## config.mk

```make
export PLATFORM = ihp-sg13g2
export DESIGN_NAME = handle_rx_flat
export DESIGN_NICKNAME = d
export VERILOG_FILES = /design/src/rtl/handle_rx_if.sv /design/src/rtl/handle_rx.sv /design/src/flat_wrapper.sv
export SDC_FILE = /design/constraint.sdc
export NUM_CORES = 1
export LEC_CHECK = 0
export BUFFER_PORTS_ARGS = -buffer_cell sg13g2_buf_1
export CAP_MARGIN = 40
export CORE_MARGIN = 22
export CORE_UTILIZATION = 40
export CTS_CLUSTER_SIZE = 8
export DETAILED_ROUTE_END_ITERATION = 12
export PLACE_DENSITY = 0.78
export SLEW_MARGIN = 10
export SYNTH_ARGS = -nofsm -noshare
export SYNTH_HDL_FRONTEND = slang
export SYNTH_SLANG_ARGS = --single-unit
```

## constraint.sdc

```tcl
create_clock -name clk -period 0.87 [get_ports clk]
set_input_delay 0.0435 -clock clk [delete_from_list [all_inputs] [get_ports clk]]
set_output_delay 0.0435 -clock clk [all_outputs]
set_load 0.02 [all_outputs]
```

## src/rtl/handle_rx_if.sv

```systemverilog
// Bit-stream and result signals between the command decoder and the handle
// receiver. The decoder side uses master; the receiver uses slave.
interface handle_rx_if;
    logic        start;
    logic        bitin;
    logic        bitinvalid;
    logic [15:0] handle;
    logic [15:0] rxhandle;
    logic [4:0]  bitcount;
    logic        busy;
    logic        done;
    logic        match;
    logic        timeout;

    modport master (
        output start, bitin, bitinvalid, handle,
        input  rxhandle, bitcount, busy, done, match, timeout
    );

    modport slave (
        input  start, bitin, bitinvalid, handle,
        output rxhandle, bitcount, busy, done, match, timeout
    );
endinterface

```

## src/rtl/handle_rx.sv

```systemverilog
// Serial MSB-first receiver for the 16-bit handle/RN16 with a registered match flag.
// Define HANDLE_RX_TIMEOUT_EN to build the idle-gap abort counter (TIMEOUT_CYCLES).
module handle_rx #(
    parameter int unsigned TIMEOUT_CYCLES = 255
) (
    input  logic     clk,
    input  logic     reset,
    handle_rx_if.slave rx
);

    typedef enum logic [1:0] {
        IDLE  = 2'b00,
        SHIFT = 2'b01,
        DONE  = 2'b10
    } state_e;

    state_e      state_q, state_d;
    logic [15:0] rxhandle_q, rxhandle_d;
    logic [4:0]  bitcount_q, bitcount_d;
    logic        match_q, match_d;
    logic [15:0] shifted;

    assign shifted = {rxhandle_q[14:0], rx.bitin};

`ifdef HANDLE_RX_TIMEOUT_EN
    localparam logic [7:0] TO_LIM = 8'(TIMEOUT_CYCLES);

    logic [7:0] idle_q, idle_d;
    logic       timeout_q, timeout_d;
`else
    // The limit only matters when the idle counter is built.
    logic unused_timeout_param;
    assign unused_timeout_param = ^TIMEOUT_CYCLES[7:0];
`endif

    always_ff @(posedge clk or posedge reset) begin
        if (reset) begin
            state_q    <= IDLE;
            rxhandle_q <= 16'h0000;
            bitcount_q <= 5'd0;
            match_q    <= 1'b0;
`ifdef HANDLE_RX_TIMEOUT_EN
            idle_q     <= 8'd0;
            timeout_q  <= 1'b0;
`endif
        end else begin
            state_q    <= state_d;
            rxhandle_q <= rxhandle_d;
            bitcount_q <= bitcount_d;
            match_q    <= match_d;
`ifdef HANDLE_RX_TIMEOUT_EN
            idle_q     <= idle_d;
            timeout_q  <= timeout_d;
`endif
        end
    end

    always_comb begin
        state_d    = state_q;
        rxhandle_d = rxhandle_q;
        bitcount_d = bitcount_q;
        match_d    = match_q;
`ifdef HANDLE_RX_TIMEOUT_EN
        idle_d     = idle_q;
        timeout_d  = timeout_q;
`endif

        // start wins over everything, including a coincident strobe.
        if (rx.start) begin
            state_d    = SHIFT;
            rxhandle_d = 16'h0000;
            bitcount_d = 5'd0;
            match_d    = 1'b0;
`ifdef HANDLE_RX_TIMEOUT_EN
            idle_d     = 8'd0;
            timeout_d  = 1'b0;
`endif
        end else begin
            case (state_q)
                IDLE: ;
                SHIFT: begin
                    if (rx.bitinvalid) begin
                        rxhandle_d = shifted;
                        bitcount_d = bitcount_q + 5'd1;
`ifdef HANDLE_RX_TIMEOUT_EN
                        idle_d     = 8'd0;
`endif
                        if (bitcount_q == 5'd15) begin
                            state_d = DONE;
                            match_d = (shifted == rx.handle);
                        end
                    end
`ifdef HANDLE_RX_TIMEOUT_EN
                    // Partial rxhandle/bitcount are kept for debug after an abort.
                    else if (idle_q == TO_LIM) begin
                        state_d   = IDLE;
                        timeout_d = 1'b1;
                    end else begin
                        idle_d = idle_q + 8'd1;
                    end
`endif
                end
                DONE: ;
                default: state_d = IDLE;
            endcase
        end
    end

    assign rx.rxhandle = rxhandle_q;
    assign rx.bitcount = bitcount_q;
    assign rx.busy     = (state_q == SHIFT);
    assign rx.done     = (state_q == DONE);
    assign rx.match    = match_q;
`ifdef HANDLE_RX_TIMEOUT_EN
    assign rx.timeout  = timeout_q;
`else
    assign rx.timeout  = 1'b0;
`endif

endmodule

```

## src/flat_wrapper.sv

```systemverilog
// flat-port wrapper written by rule: the top's interface ports become plain ports
module handle_rx_flat 
#(
    parameter int unsigned TIMEOUT_CYCLES = 255
)
  (clk, reset, rx_start, rx_bitin, rx_bitinvalid, rx_handle, rx_rxhandle, rx_bitcount, rx_busy, rx_done, rx_match, rx_timeout);
  handle_rx_if rx_i ();
  input  logic clk;
  input  logic reset;
  input wire logic [$bits(rx_i.start)-1:0] rx_start;
  input wire logic [$bits(rx_i.bitin)-1:0] rx_bitin;
  input wire logic [$bits(rx_i.bitinvalid)-1:0] rx_bitinvalid;
  input wire logic [$bits(rx_i.handle)-1:0] rx_handle;
  output wire logic [$bits(rx_i.rxhandle)-1:0] rx_rxhandle;
  output wire logic [$bits(rx_i.bitcount)-1:0] rx_bitcount;
  output wire logic [$bits(rx_i.busy)-1:0] rx_busy;
  output wire logic [$bits(rx_i.done)-1:0] rx_done;
  output wire logic [$bits(rx_i.match)-1:0] rx_match;
  output wire logic [$bits(rx_i.timeout)-1:0] rx_timeout;
  assign rx_i.start = rx_start;
  assign rx_i.bitin = rx_bitin;
  assign rx_i.bitinvalid = rx_bitinvalid;
  assign rx_i.handle = rx_handle;
  assign rx_rxhandle = rx_i.rxhandle;
  assign rx_bitcount = rx_i.bitcount;
  assign rx_busy = rx_i.busy;
  assign rx_done = rx_i.done;
  assign rx_match = rx_i.match;
  assign rx_timeout = rx_i.timeout;
  handle_rx #(.TIMEOUT_CYCLES(TIMEOUT_CYCLES)) u_core (.clk(clk), .reset(reset), .rx(rx_i));
endmodule
```

## ihp-sg13g2_excerpts/config.mk

```make
# From ihp-sg13g2/config.mk (excerpt)
# The design's config.mk overrides what is set with ?=.
export DONT_USE_CELLS += \
sg13g2_lgcp_1 \
sg13g2_sighold \
sg13g2_slgcp_1 \
sg13g2_dfrbp_2
export IO_PLACER_V ?= Metal2
export IO_PLACER_H ?= Metal3
export CORE_MARGIN ?= 17.5
export PLACE_DENSITY ?= 0.65
export MIN_ROUTING_LAYER    ?= Metal2
export MAX_ROUTING_LAYER    ?= Metal5
```

## ihp-sg13g2_excerpts/tech.lef

```lef
# From ihp-sg13g2/lef/sg13g2_tech.lef (excerpt)
LAYER Metal2
  TYPE ROUTING ;
  DIRECTION VERTICAL ;
  PITCH 0.48 ;
  WIDTH 0.20 ;
END Metal2
LAYER Metal3
  TYPE ROUTING ;
  DIRECTION HORIZONTAL ;
  PITCH 0.42 ;
  WIDTH 0.20 ;
END Metal3
LAYER Metal4
  TYPE ROUTING ;
  DIRECTION VERTICAL ;
  PITCH 0.48 ;
  WIDTH 0.20 ;
END Metal4
LAYER Metal5
  TYPE ROUTING ;
  DIRECTION HORIZONTAL ;
  PITCH 0.42 ;
  WIDTH 0.20 ;
END Metal5
# From ihp-sg13g2/lef/sg13g2_stdcell.lef (excerpt)
SITE CoreSite
  CLASS CORE ;
  SIZE 0.48 BY 3.78 ;
END CoreSite
```

## ihp-sg13g2_excerpts/setRC.tcl

```tcl
# From ihp-sg13g2/setRC.tcl (excerpt)
# kohm/um and pF/um, for estimates until the routed wires are extracted.
set_layer_rc -layer Metal2 -resistance 2.53519E-03 -capacitance 1.69121E-04
set_layer_rc -layer Metal3 -resistance 1.54329E-03 -capacitance 1.82832E-04
set_layer_rc -layer Metal4 -resistance 6.31424E-04 -capacitance 1.66454E-04
set_layer_rc -layer Metal5 -resistance 6.84051E-04 -capacitance 8.57431E-05
set_wire_rc -signal -resistance 2.07259E-03 -capacitance 1.73072E-04
set_wire_rc -clock -resistance 2.48603E-03 -capacitance 1.44812E-04
```

## ihp-sg13g2_excerpts/cells.lib

```liberty
/* Parts of the Liberty data used for synthesis and timing (excerpt, values as in the source). It
   holds, for a selection of cell families, the type with the most total area after synthesis. It
   also covers part of the worst setup path after synthesis. Delay tables are given for some arcs of
   that path, cut to the rows and columns near its slews and loads. Further tables are examples,
   with their first few index points only. Everything else is left out. */
/* ihp-sg13g2/lib/sg13g2_stdcell_typ_1p20V_25C.lib */
library (sg13g2_stdcell_typ_1p20V_25C) {
  delay_model : table_lookup;
  capacitive_load_unit (1,pf);
  leakage_power_unit : "1pW";
  time_unit : "1ns";
  voltage_unit : "1V";
  nom_temperature : 25;
  nom_voltage : 1.2;
  operating_conditions (sg13g2_stdcell_typ_1p20V_25C) {
    process : 1;
    temperature : 25;
    voltage : 1.2;
  }
  power_lut_template (POWER_7x7ds1) {
    variable_1 : input_transition_time;
    variable_2 : total_output_net_capacitance;
  }
  lu_table_template (TIMING_DELAY_7x7ds1) {
    variable_1 : input_net_transition;
    variable_2 : total_output_net_capacitance;
  }
  power_lut_template (passive_POWER_7x1ds1) {
    variable_1 : input_transition_time;
  }
  cell (sg13g2_a21oi_1) {
    area : 9.072;
    cell_leakage_power : 114.477;
    pin (Y) {
      direction : "output";
      function : "!((A1*A2)+B1)";
    }
    pin (A1) {
      direction : "input";
      capacitance : 0.00301392;
      rise_capacitance : 0.00298592;
      fall_capacitance : 0.00304192;
    }
    pin (A2) {
      direction : "input";
      capacitance : 0.00304949;
      rise_capacitance : 0.00309582;
      fall_capacitance : 0.00300316;
    }
    pin (B1) {
      direction : "input";
      capacitance : 0.00287829;
      rise_capacitance : 0.0029488;
      fall_capacitance : 0.00280779;
    }
  }
  cell (sg13g2_dfrbpq_1) {
    area : 48.9888;
    cell_leakage_power : 510.516;
    pin (Q) {
      direction : "output";
      function : "IQ";
      timing () {
        related_pin : "CLK";
        timing_sense : non_unate;
        timing_type : rising_edge;
        cell_rise (TIMING_DELAY_7x7ds1) {
          index_1 ("0.0186, 0.0966");
          index_2 ("0.001, 0.0234, 0.039");
          values ( \
            "0.156312, 0.221556, 0.264872", \
            "0.193883, 0.259702, 0.303134" \
          );
        }
      }
    }
    pin (CLK) {
      direction : "input";
      capacitance : 0.00276968;
      rise_capacitance : 0.00296935;
      fall_capacitance : 0.00253673;
      internal_power () {
        rise_power (passive_POWER_7x1ds1) {
          index_1 ("0.0186, 0.0966, 0.174");
          values ( \
            "0.0110468, 0.0106605, 0.0106869" \
          );
        }
      }
    }
    pin (D) {
      direction : "input";
      capacitance : 0.00141962;
      rise_capacitance : 0.00140953;
      fall_capacitance : 0.00142972;
    }
    pin (RESET_B) {
      direction : "input";
      capacitance : 0.00508666;
      rise_capacitance : 0.00509659;
      fall_capacitance : 0.00507838;
    }
    ff (IQ,IQN) {
      clear : "RESET_B'";
      clocked_on : "CLK";
      next_state : "D";
    }
  }
  cell (sg13g2_nand2_1) {
    area : 7.2576;
    cell_leakage_power : 81.2456;
    pin (Y) {
      direction : "output";
      function : "!(A*B)";
      internal_power () {
        related_pin : "B";
        rise_power (POWER_7x7ds1) {
          index_1 ("0.0186, 0.0966");
          index_2 ("0.001, 0.0234");
          values ( \
            "0.00191815, 0.00206323", \
            "0.00176814, 0.00192937" \
          );
        }
      }
    }
    pin (A) {
      direction : "input";
      capacitance : 0.00288593;
      rise_capacitance : 0.00292764;
      fall_capacitance : 0.00284422;
    }
    pin (B) {
      direction : "input";
      capacitance : 0.00297812;
      rise_capacitance : 0.00309603;
      fall_capacitance : 0.0028602;
    }
  }
  cell (sg13g2_nand2_2) {
    area : 10.8864;
    pin (Y) {
      direction : "output";
      function : "!(A*B)";
      timing () {
        related_pin : "B";
        timing_sense : negative_unate;
        timing_type : combinational;
        cell_fall (TIMING_DELAY_7x7ds1) {
          index_1 ("0.0186, 0.0966, 0.174");
          index_2 ("0.001, 0.0468");
          values ( \
            "0.0335398, 0.133185", \
            "0.0573555, 0.170153", \
            "0.0707263, 0.201703" \
          );
        }
      }
    }
    pin (A) {
      direction : "input";
      capacitance : 0.00559162;
      rise_capacitance : 0.00568422;
      fall_capacitance : 0.00549903;
    }
    pin (B) {
      direction : "input";
      capacitance : 0.00571313;
      rise_capacitance : 0.00595231;
      fall_capacitance : 0.00547395;
    }
  }
  cell (sg13g2_nor2_1) {
    area : 7.2576;
    cell_leakage_power : 82.9235;
    pin (Y) {
      direction : "output";
      function : "!(A+B)";
    }
    pin (A) {
      direction : "input";
      capacitance : 0.00304068;
      rise_capacitance : 0.00301218;
      fall_capacitance : 0.00306918;
    }
    pin (B) {
      direction : "input";
      capacitance : 0.00291906;
      rise_capacitance : 0.00299277;
      fall_capacitance : 0.00284534;
    }
  }
  cell (sg13g2_o21ai_1) {
    area : 9.072;
    pin (Y) {
      direction : "output";
      function : "!((A1+A2)*B1)";
      timing () {
        related_pin : "A2";
        timing_sense : negative_unate;
        timing_type : combinational;
        cell_rise (TIMING_DELAY_7x7ds1) {
          index_1 ("0.0186, 0.0966, 0.174");
          index_2 ("0.001, 0.0234");
          values ( \
            "0.0584838, 0.216364", \
            "0.0878974, 0.251992", \
            "0.108542, 0.286795" \
          );
        }
      }
    }
    pin (A1) {
      direction : "input";
      capacitance : 0.00337155;
      rise_capacitance : 0.00346418;
      fall_capacitance : 0.00327892;
    }
    pin (A2) {
      direction : "input";
      capacitance : 0.0033406;
      rise_capacitance : 0.00352754;
      fall_capacitance : 0.00315366;
    }
    pin (B1) {
      direction : "input";
      capacitance : 0.00320963;
      rise_capacitance : 0.00329962;
      fall_capacitance : 0.00311964;
    }
  }
  cell (sg13g2_or4_1) {
    area : 14.5152;
    pin (X) {
      direction : "output";
      function : "(A+B+C+D)";
      timing () {
        related_pin : "B";
        timing_sense : positive_unate;
        timing_type : combinational;
        cell_fall (TIMING_DELAY_7x7ds1) {
          index_1 ("0.0186, 0.0966");
          index_2 ("0.001, 0.0234");
          values ( \
            "0.181325, 0.268258", \
            "0.207851, 0.294941" \
          );
        }
      }
    }
    pin (A) {
      direction : "input";
      capacitance : 0.00258785;
      rise_capacitance : 0.00260102;
      fall_capacitance : 0.00257468;
    }
    pin (B) {
      direction : "input";
      capacitance : 0.00249715;
      rise_capacitance : 0.00253225;
      fall_capacitance : 0.00246206;
    }
    pin (C) {
      direction : "input";
      capacitance : 0.00246439;
      rise_capacitance : 0.00251537;
      fall_capacitance : 0.00241342;
    }
    pin (D) {
      direction : "input";
      capacitance : 0.00238229;
      rise_capacitance : 0.00248657;
      fall_capacitance : 0.00227801;
    }
  }
  cell (sg13g2_xor2_1) {
    area : 14.5152;
    cell_leakage_power : 184.817;
    pin (X) {
      direction : "output";
      function : "(A^B)";
    }
    pin (A) {
      direction : "input";
      capacitance : 0.00574527;
      rise_capacitance : 0.00581365;
      fall_capacitance : 0.00567688;
    }
    pin (B) {
      direction : "input";
      capacitance : 0.00513561;
      rise_capacitance : 0.00521677;
      fall_capacitance : 0.00505445;
    }
  }
}
```

Use of the excerpt's cells after synthesis:

Cells by type
* dfrbpq_1: number 24, total area 1175.7 um^2
* nand2_1: number 33, total area 239.5 um^2
* xor2_1: number 12, total area 174.2 um^2
* a21oi_1: number 17, total area 154.2 um^2
* nor2_1: number 7, total area 50.8 um^2
* or4_1: number 2, total area 29.0 um^2
* o21ai_1: number 2, total area 18.1 um^2
* nand2_2: number 1, total area 10.9 um^2
* types not in the excerpt (14): number 38, total area 390.1 um^2
* total: number 136, total area 2242.6 um^2

Cell delays on the worst setup path before layout:

Ideal clock, no wire load.

* path kind: flip-flop to flip-flop
* launch clock arrival: 0.0000 ns

Arc by arc
* dfrbpq_1: timing arc CLK->Q, edges rise->rise, input transition 0.0000 ns, load 0.0316 pF, cell delay 0.2352 ns, arrival at the output 0.2352 ns
* nand2_2: timing arc B->Y, edges rise->fall, input transition 0.1360 ns, load 0.0142 pF, cell delay 0.0994 ns, arrival at the output 0.3346 ns
* or4_1: timing arc B->X, edges fall->fall, input transition 0.0705 ns, load 0.0083 pF, cell delay 0.2274 ns, arrival at the output 0.5620 ns
* or4_1: timing arc B->X, edges fall->fall, input transition 0.0591 ns, load 0.0032 pF, cell delay 0.2035 ns, arrival at the output 0.7655 ns
* o21ai_1: timing arc A2->Y, edges fall->rise, input transition 0.0426 ns, load 0.0014 pF, cell delay 0.0705 ns, arrival at the output 0.8360 ns

* arrival: 0.8360 ns
* required time: 0.7430 ns
* slack: -0.0930 ns

==> run metrics <==
r2r setup slk -20 ps; failing checks setup timing; Warnings, synthesis 1; gr usage total 0.05329; P&R area growth vs syn 36.97%; vias in the first global route 1239; placed cell count between 200 and 250; fin crit period about 900 ps; max-fanout violation count 0; commonest non-fill, non-tap cell in the layout buf_1; # IOs 46; Syn Inst Count roughly 140; Worst-Margin Slew approximately 240 ps; status complete, but fails checks; CTS sink count 24; Leakage 158.6 nW; row cnt 19; critical path class reg2reg; worst min-delay path category in2reg; Remaining DRCs 0; Hold Path Origin rx_bitin; post-synth cell types 22; reg2reg path depth 4; r2r startpoint u_core.rx.bitcount[4]; diode count 0; Core Region 5343 µm²; DRT iter0 DRCs 51; # nets final 236; skew final 2.711 ps; Max Transition Viols Final 0; crit-path max cell delay 220 ps; VDD IR max 8.551 mV; WHS 49.60 ps; count of final hold-check violations 0; vias per cell between 5 and 6; most frequent CP cell or4_1; worst hold path cell count 3; worst endpoint required time about 930 ps; # port buffers 44; crit path cell chain nand2b_1 > or4_1 > or4_1 > o21ai_1; hpwl dp about 4200 µm; largest net degree at the start of global routing 9; CTS hold repair buffers 0; CP Max Fanout 2; die span in x ~120 µm; crit path capture type flip-flop; normalized max-slew margin 0.9055; global-route wire length before repair between 8000 and 9000 µm; ANT nets after route 0; area of the die 14130 µm²; syn avg cell area 16.49 µm²; commonest cells after routing, fill and taps aside buf_1, nand2_1, dfrbpq_1; CP max stage cell or4_1; # Taps 0; worst-skew pair later-pin latency 190 ps; Non-Filler Instances roughly 220; Crit path max-delay family simple AND/OR/NAND/NOR gates; RSZ-0062 raised after global routing yes; crit path buf inv count 0; Setup violations, final 2; Syn Std Cell Area 2243 µm²; Reg clk slew, reported paths roughly 50 ps; global placement routability congestion between 0.5 and 0.6; global route total overflow 0; DRT Pass-1 Iters 4; CTS max path bufs 2; Seq/Total Area, Yosys 0.5243; fmax 1118 MHz; crit path launch type flip-flop; RR Endpoint u_core.rx.match; Data arrival, critical path 960 ps; final wirelength 5379 µm; Worst Hold Endpoint u_core.rx.rxhandle[0]; Yosys reg bits 24; TritonCTS clock tree built; layout cell share with drive strength beyond 1 0.2546; Tcrit/Tclk final 1.028; CTS H-tree lvls 2; WL/cell 24.90 µm; Vias 1142; final worst slack -24.63 ps; power density over cell area between 700 and 800 nW/µm²; Initial Utilization 0.4197; max_cap viols 0; initial antenna violation count 0; Syn Nets 157; Num CTS Buffers 5; clock root buffer buf_4; die span in y 118.9 µm
## how the worst max path moves through the flow
stage                                startpoint               endpoint  slack, ps  cells after the start
after floorplan           u_core.rx.rxhandle[3]        u_core.rx.match         -3                      4
after detailed placement      u_core.state_q[1]        u_core.rx.match        -30                      4
final                     u_core.rx.bitcount[4]        u_core.rx.match        -20                      4
after global placement        u_core.state_q[1]        u_core.rx.match         10                      4
after CTS                 u_core.rx.rxhandle[3]        u_core.rx.match        -20                      4
after global routing          u_core.state_q[0]  u_core.rx.bitcount[0]        -70                      6
## cell families (layout without fill, tap and decap cells)
group,after synthesis,count (layout),share of synthesized area
AO/OA/AOI/OAI,19,19,0.07686
XOR/XNOR,21,21,0.1359
buffers and inverters,14,94,0.04935
flip-flops,24,24,0.5243
other,1,1,0.003236
AND/OR/NAND/NOR,57,57,0.2104
## layer usage
| metal | global-route usage | vias up | wire length, µm |
|---|---|---|---|
| Metal1 | - | 613 | - |
| Metal2 | 0.1329 | 508 | 2884 |
| Metal3 | 0.08611 | 21 | 2388 |
| Metal4 | 0 | 0 | 107 |
| Metal5 | 0 | - | 0 |
## state kept, by name (all words and copies together), names as in the netlist
| register | cells |
|---|---|
| u_core.rx.rxhandle | 16 |
| u_core.rx.bitcount | 5 |
| u_core.state_q | 2 |
| u_core.rx.match | 1 |
## cell usage after synthesis
cell	n	area [µm²]
or4_1	2	29.03
buf_2	2	18.14
nor4_1	2	21.77
nand2_1	33	239.5
nor2_1	7	50.80
nor3_1	4	36.29
nand3_1	2	18.14
xnor2_1	9	130.6
nand2_2	1	10.89
nand2b_2	1	14.52
nand4_1	1	10.89
o21ai_1	2	18.14
and2_1	1	9.072
nand3b_1	1	12.70
buf_8	1	23.59
buf_1	5	36.29
a21oi_1	17	154.2
nand2b_1	2	18.14
dfrbpq_1	24	1176
xor2_1	12	174.2
inv_1	6	32.66
tielo	1	7.258
## tightest hold or removal path: stages
cell,delay (ps)
buf_1,80
nand2_2,40
a21oi_2,50
## stage by stage
| step | power (mW) | utilization | instance area (µm²) | TNS [ps] | setup slack (ps) |
|---|---|---|---|---|---|
| after floorplan | 1.615 | - | 2253 | -2.624 | -2.624 |
| after global placement | 1.677 | 0.5134 | 2743 | 0 | 12.85 |
| after detailed placement | 1.680 | 0.5134 | 2743 | -58.63 | -32.97 |
| after CTS | 2.165 | 0.5382 | 2876 | -18.92 | -18.92 |
| after global routing | 2.259 | 0.5749 | 3072 | -340.4 | -71.35 |
| final | 2.187 | 0.5749 | 3072 | -46.09 | -24.63 |
## final cells by class
type	count	area (µm²)
clock buffer	8	94.35
fill	290	2272
inverter	6	34.47
multi-input combinational	97	1100
sequential	24	1188
tie	1	7.258
timing repair buffer	80	647.7
## power breakdown
group          switching [mW]  internal, mW
sequential            0.00653          1.50
combinational           0.106        0.0746
clock                   0.248         0.251
## what timing repair did
item / CTS / global route
setup buffers: 4 / 1
endpoints found under the setup margin: 8 / 20
pin swaps: 3 / 9
gates resized for setup: 2 / 38
No activity file was read; power rests on OpenSTA's default activity.
